<file path="src/rtl/babbage_pkg.sv">
// Shared definitions for the Babbage polynomial f(n) = 2n^2 + 3n + 5
// used by both the forward difference engine and its inverse solver.
package babbage_pkg;

  localparam int unsigned COEF_A = 2;
  localparam int unsigned COEF_B = 3;
  localparam int unsigned COEF_C = 5;
  localparam int unsigned DIFF2  = 2 * COEF_A;

  // Bits needed to hold f(MAX_NUM) where MAX_NUM = 2^in_width - 1.
  function automatic int unsigned out_width(input int unsigned in_width);
    int unsigned m;
    m = (32'd1 << in_width) - 32'd1;
    return $clog2(COEF_A * m * m + COEF_B * m + COEF_C);
  endfunction

  typedef enum logic [1:0] {
    ST_IDLE,
    ST_SEARCH,
    ST_DONE
  } babbage_state_e;

endpackage

</file>
<file path="src/rtl/babbage_inverse.sv">
// Inverse solver: largest n in [0, MAX_NUM] with f(n) <= y, found by
// walking forward differences upward from n = 0 using additions only.
module babbage_inverse
  import babbage_pkg::*;
#(
  parameter int unsigned IN_WIDTH = 5
) (
  input  logic                                 clk,
  input  logic                                 rst,
  input  logic                                 start,
  input  logic [out_width(IN_WIDTH)-1:0]       y,
  output logic [IN_WIDTH-1:0]                  n_out,
  output logic                                 exact,
  output logic                                 found,
  output logic                                 done,
  output logic                                 rdy
);

  localparam int unsigned OUT_WIDTH = out_width(IN_WIDTH);

  babbage_state_e          state_q;
  logic [OUT_WIDTH-1:0]    y_q;
  logic [OUT_WIDTH-1:0]    f_q;
  logic [OUT_WIDTH-1:0]    d_q;
  logic [IN_WIDTH-1:0]     n_q;
  logic [IN_WIDTH-1:0]     n_out_q;
  logic                    exact_q;
  logic                    found_q;
  logic                    done_q;
  logic                    rdy_q;

  logic [OUT_WIDTH:0]      next_f;
  logic                    stop;
  logic                    has_solution;

  // One extra bit so f(MAX_NUM) + d cannot wrap before the compare.
  always_comb begin
    next_f       = {1'b0, f_q} + {1'b0, d_q};
    stop         = (n_q == '1) || (next_f > {1'b0, y_q});
    has_solution = (y_q >= OUT_WIDTH'(COEF_C));
  end

  always_ff @(posedge clk) begin
    if (rst) begin
      state_q <= ST_IDLE;
      y_q     <= '0;
      f_q     <= '0;
      d_q     <= '0;
      n_q     <= '0;
      n_out_q <= '0;
      exact_q <= 1'b0;
      found_q <= 1'b0;
      done_q  <= 1'b0;
      rdy_q   <= 1'b1;
    end else begin
      case (state_q)
        ST_IDLE: begin
          done_q <= 1'b0;
          if (start) begin
            y_q     <= y;
            f_q     <= OUT_WIDTH'(COEF_C);
            d_q     <= OUT_WIDTH'(COEF_A + COEF_B);
            n_q     <= '0;
            rdy_q   <= 1'b0;
            state_q <= ST_SEARCH;
          end
        end
        ST_SEARCH: begin
          if (stop) begin
            n_out_q <= has_solution ? n_q : '0;
            found_q <= has_solution;
            exact_q <= has_solution && (f_q == y_q);
            done_q  <= 1'b1;
            state_q <= ST_DONE;
          end else begin
            f_q <= next_f[OUT_WIDTH-1:0];
            d_q <= d_q + OUT_WIDTH'(DIFF2);
            n_q <= n_q + IN_WIDTH'(1);
          end
        end
        ST_DONE: begin
          done_q  <= 1'b0;
          rdy_q   <= 1'b1;
          state_q <= ST_IDLE;
        end
        default: begin
          done_q  <= 1'b0;
          rdy_q   <= 1'b1;
          state_q <= ST_IDLE;
        end
      endcase
    end
  end

  assign n_out = n_out_q;
  assign exact = exact_q;
  assign found = found_q;
  assign done  = done_q;
  assign rdy   = rdy_q;

endmodule

</file>
<file path="config.mk">
export PLATFORM = asap7
export DESIGN_NAME = babbage_inverse
export DESIGN_NICKNAME = d
export VERILOG_FILES = /design/src/rtl/babbage_pkg.sv /design/src/rtl/babbage_inverse.sv
export SDC_FILE = /design/constraint.sdc
export NUM_CORES = 1
export LEC_CHECK = 0
export ABC_AREA = 0
export BUFFER_PORTS_ARGS = -buffer_cell BUFx3_ASAP7_75t_R
export CAP_MARGIN = 20
export CORE_MARGIN = 2
export CORE_UTILIZATION = 46
export CORNER = WC
export CTS_CLUSTER_SIZE = 16
export DETAILED_ROUTE_END_ITERATION = 12
export PLACE_DENSITY = 0.66
export SETUP_SLACK_MARGIN = 50.0
export SYNTH_ARGS = -nofsm -noshare
export SYNTH_HDL_FRONTEND = slang
export SYNTH_SLANG_ARGS = --single-unit
</file>
<file path="constraint.sdc">
# times in ps, capacitances in fF
create_clock -name clk -period 659 [get_ports clk]
set_clock_uncertainty 10 [all_clocks]
set_input_delay 98.85 -clock clk [delete_from_list [all_inputs] [get_ports clk]]
set_output_delay 98.85 -clock clk [all_outputs]
set_load 5 [all_outputs]
</file>
==> tab_implementation.tex <==
\begin{tabular}{lr}
\hline
Metric & Value \\
\hline
\multicolumn{2}{l}{\textbf{STA}} \\
Final setup violating endpoints & 35 \\
Highest clock rate & 1440 MHz \\
Transition time of the tightest slew-check pin & 240 ps \\
Final worst slack & -36.1 ps \\
Min Clock Period, post-route & 695 ps \\
Hold violation total from the final report & 0 \\
Total count of max-transition violations in the final report & 0 \\
RSZ-0062 raised after global routing & yes \\
Share of the cycle needed by the critical path after routing & 1.05 \\
Headroom to the max-slew limit & 0.251 \\
\multicolumn{2}{l}{\textbf{GRT}} \\
Pin count of the biggest net entering global routing & 34 \\
GRT Resource Usage Total & 0.0639 \\
Wire length of the first global-routing pass & 1.82 mm \\
Remaining global-route overflow & 0 \\
Number of global-route vias before repair & approximately 3.8k \\
\multicolumn{2}{l}{\textbf{Critical path}} \\
Destination of the critical timing path & f\_q[6] \\
Worst EP required & 709 ps \\
CP max stage cell & DFFHQNx1 \\
Source of the worst register-to-register timing path & f\_q[1] \\
Worst setup path class & reg2reg \\
Launching element type of the critical path & register \\
Crit path depth & 13 \\
Endpoint type of the worst setup path & register \\
Cell type with the highest occurrence count on the critical path & OR4x1 \\
Worst setup startpoint & f\_q[1] \\
Flop2flop setup slack & -36 ps \\
Critical register-to-register path endpoint & f\_q[6] \\
Category of cells accounting for the largest share of critical-path delay & simple AND/OR/NAND/NOR gates \\
Worst endpoint data arrival time & around 750 ps \\
Max stage delay on crit path & 98 ps \\
Bufs and invs on worst path & 3 \\
Worst Reg-to-Reg Cells & 13 \\
Highest fanout seen on the critical path & 5 \\
Crit-path cells & OR4x1 > BUFx2 > AOI221x1 > BUFx2 > OR3x1 > AOI22x1 > OA21x2 > OR4x1 > AO221x1 > AO21x2 > BUFx6f > OR4x1 > AOI21x1 \\
\multicolumn{2}{l}{\textbf{Synthesis}} \\
Dominant synthesized flop cell & DFFHQNx1 \\
Most area-hungry cell type in the Yosys netlist & DFFHQNx1 \\
Dominant cells by area after synthesis & DFFHQNx1 (26\%), BUFx2 (5.8\%), XNOR2x2 (5.1\%) \\
Number of warning messages in the yosys log & 1 \\
Register area share after synthesis & 0.261 \\
Share of Yosys cell area claimed by the top area cell type & 0.261 \\
Number of storage elements in the synthesis netlist & 48 \\
Share of flip-flops with an asynchronous set or reset after synthesis & 0 \\
Average cell area after synthesis & 0.122 um\^{}2 \\
Combined area of all synthesized cells & 53.7 um\^{}2 \\
Nets in the synthesized netlist & about 450 \\
Distinct cell type count of the synthesized netlist & 36 \\
Post-synthesis cell count & between 400 and 500 \\
\multicolumn{2}{l}{\textbf{Pwr}} \\
Worst supply voltage drop on vdd & 1.28 mV \\
Power Internal & between 0.1 and 0.15 mW \\
Clock share of power & 0.232 \\
Combinational share of power & 0.339 \\
Fraction of power spent switching nets & 0.307 \\
Power per Cell Area & 2980 mW/mm\^{}2 \\
Static leakage power & 802 nW \\
Switching power total & 0.0550 mW \\
Part of the total power dissipated in sequential elements & 0.429 \\
Total power draw & 0.179 mW \\
\multicolumn{2}{l}{\textbf{Detailed routing}} \\
Routed WL per cell & 2.06 um \\
Number of nets with antenna violations after routing & 0 \\
First-pass iteration count of the detailed router & 4 \\
Total detailed-routing wirelength & 1.14 mm \\
Vias & 4114 \\
Initial detailed-routing violation count & 114 \\
DRC violation count after routing & 0 \\
Vias per Instance & 7.43 \\
\multicolumn{2}{l}{\textbf{CTS}} \\
Total number of H-tree levels & 2 \\
Clock network latency to the later pin of the worst-skew pair & approximately 86 ps \\
Worst-path clk slew & around 42 ps \\
TritonCTS clock tree & done \\
Cts bufs inserted & 5 \\
Count of hold buffers inserted by post-cts repair & 0 \\
Max Root-Sink Buffers & 2 \\
Root buffer selected by CTS & BUFx4 \\
Clock sinks & 48 \\
\multicolumn{2}{l}{\textbf{Floorplanning}} \\
Row Count & 39 \\
Count of pins on the block boundary & 23 \\
Area of the die & 219 um\^{}2 \\
Initial cell density of the core & 0.474 \\
Vertical die dimension & between 10 and 15 um \\
Core region area & 113 um\^{}2 \\
Width of the die & between 10 and 15 um \\
\multicolumn{2}{l}{\textbf{Finish}} \\
Fraction of layout cells with a size suffix above 1 & 0.435 \\
Fill cell total of the finished layout & 605 \\
Area growth from synthesis to layout & 12.0\% \\
Number of antenna diodes & 0 \\
Final design area excluding fillers & 60.1 um\^{}2 \\
Final-stage net count & 489 \\
\multicolumn{2}{l}{\textbf{Job}} \\
Number of maximum-capacitance violations & 0 \\
\multicolumn{2}{l}{\textbf{Place}} \\
Placed cell areas & 58.5 um\^{}2 \\
Placed wire-length estimate & approximately 880 um \\
Post-Place Setup Slack & -33.2 ps \\
Routability-driven placement congestion ratio & between 0.6 and 0.7 \\
Count of port buffers added during placement & 22 \\
\multicolumn{2}{l}{\textbf{Outcome}} \\
Result of the run & finished, violations left \\
Violated checks & setup timing \\
\multicolumn{2}{l}{\textbf{Worst hold path}} \\
Min-delay worst type & in2reg \\
Source of the worst hold timing path & y[5] \\
\hline
\end{tabular}
worst min-delay path by stage:
stage	endpoint	cells after the start
2_1_floorplan	exact	1
3_3_place_gp	found	1
3_5_place_dp	found	1
4_1_cts	y_q[5]	2
5_1_grt	y_q[5]	2
6_report	y_q[5]	2
state kept, by name, summed over array words and instances (netlist names):
| register | count |
|---|---|
| found | 1 |
| done | 1 |
| n_out | 5 |
| state_q | 2 |
| exact | 1 |
| n_q | 5 |
| f_q | 11 |
| d_q | 10 |
| y_q | 11 |
| rdy | 1 |
layer usage:
layer  share of wire  vias to the layer above  GRT usage  routed length (um)
M7                 0                        -          0                   0
M6                 0                        0          0                   0
M5             0.032                        0     0.0165                  37
M4             0.084                       38     0.0168                  96
M3              0.50                      239      0.128                 568
M2              0.38                     2225      0.148                 438
M1                 -                     1612          -                   -
cell families (layout without fill, tap and decap cells):
kind of cell	Yosys count	count (layout)	synth area share
and+or+nand+nor	132	132	0.236
AOI/OAI and AO/OA	116	116	0.263
buffers and inverters	101	138	0.118
DFF	48	48	0.261
xor gates and xnor gates	33	33	0.0991
adders and majority gates	9	9	0.0220
through the flow:
| stage | TNS [ps] | std cells | hold slack, ps | utilization |
|---|---|---|---|---|
| 2_1_floorplan | -1012 | 439 | 64.5 | - |
| 3_3_place_gp | -520 | 544 | 67.8 | 0.517 |
| 3_5_place_dp | -701 | 544 | 67.3 | 0.517 |
| 4_1_cts | -648 | 554 | 43.9 | 0.530 |
| 5_1_grt | -1375 | 554 | 41.6 | 0.531 |
| 6_report | -844 | 554 | 45.8 | 0.531 |
cell type report:
cell class / instances / area, um^2 / share of cell area
Inverter: 45 / 1.97 / 0.0327
Timing Repair Buffer: 85 / 7.41 / 0.123
Multi-Input combinational cell: 290 / 33.5 / 0.558
Clock inverter: 1 / 0.117 / 0.00194
Clock buffer: 7 / 0.831 / 0.0138
Sequential cell: 48 / 14.0 / 0.233
Tap cell: 78 / 2.27 / 0.0378
power groups by stage:
stage	registers, mW	clock network (mW)	logic, mW
after global placement	0.0797	0	0.0576
after floorplan	0.0783	0	0.0489
final	0.0769	0.0416	0.0609
after CTS	0.0768	0.0424	0.0601
after global routing	0.0771	0.0445	0.0633
after detailed placement	0.0797	0	0.0577
synthesized netlist by cell type, drive strengths merged, types with 5 or more instances:
cell type,instances
AO32,20
XNOR2,19
XOR2,14
AND4,5
AOI221,5
NAND2,17
OR2,20
AO21,18
OR4,11
AND2,13
INV,45
DFFHQN,48
OR3,22
AND3,17
OAI22,10
MAJ,9
NOR2,11
AOI21,12
BUF,56
OA211,18
AND5,7
AO221,6
OA21,15
cell usage in the layout, fill, tap and decap left out, types with 9 or more instances in the layout:
master and n:
AO21x1 15, AOI21x1 12, OR4x1 11, NOR2x1 11, OA21x2 15, DFFHQNx1 48, OAI22x1 10, NAND2x1 17
BUFx2 42, OA211x2 18, BUFx3 33, BUFx6f 10, XOR2x2 14, AND2x2 11, XNOR2x2 17, AND3x1 17
OR3x1 21, OR2x2 20, MAJx2 9, INVx1 45, AO32x1 20
timing repair:
item	CTS	global route
pin swaps	13	5
endpoints found under the hold margin	0	0
gates resized for setup	12	4
endpoints found under the setup margin	35	35
setup buffers	2	0
Note: power is estimated with default switching activity, not from simulation.
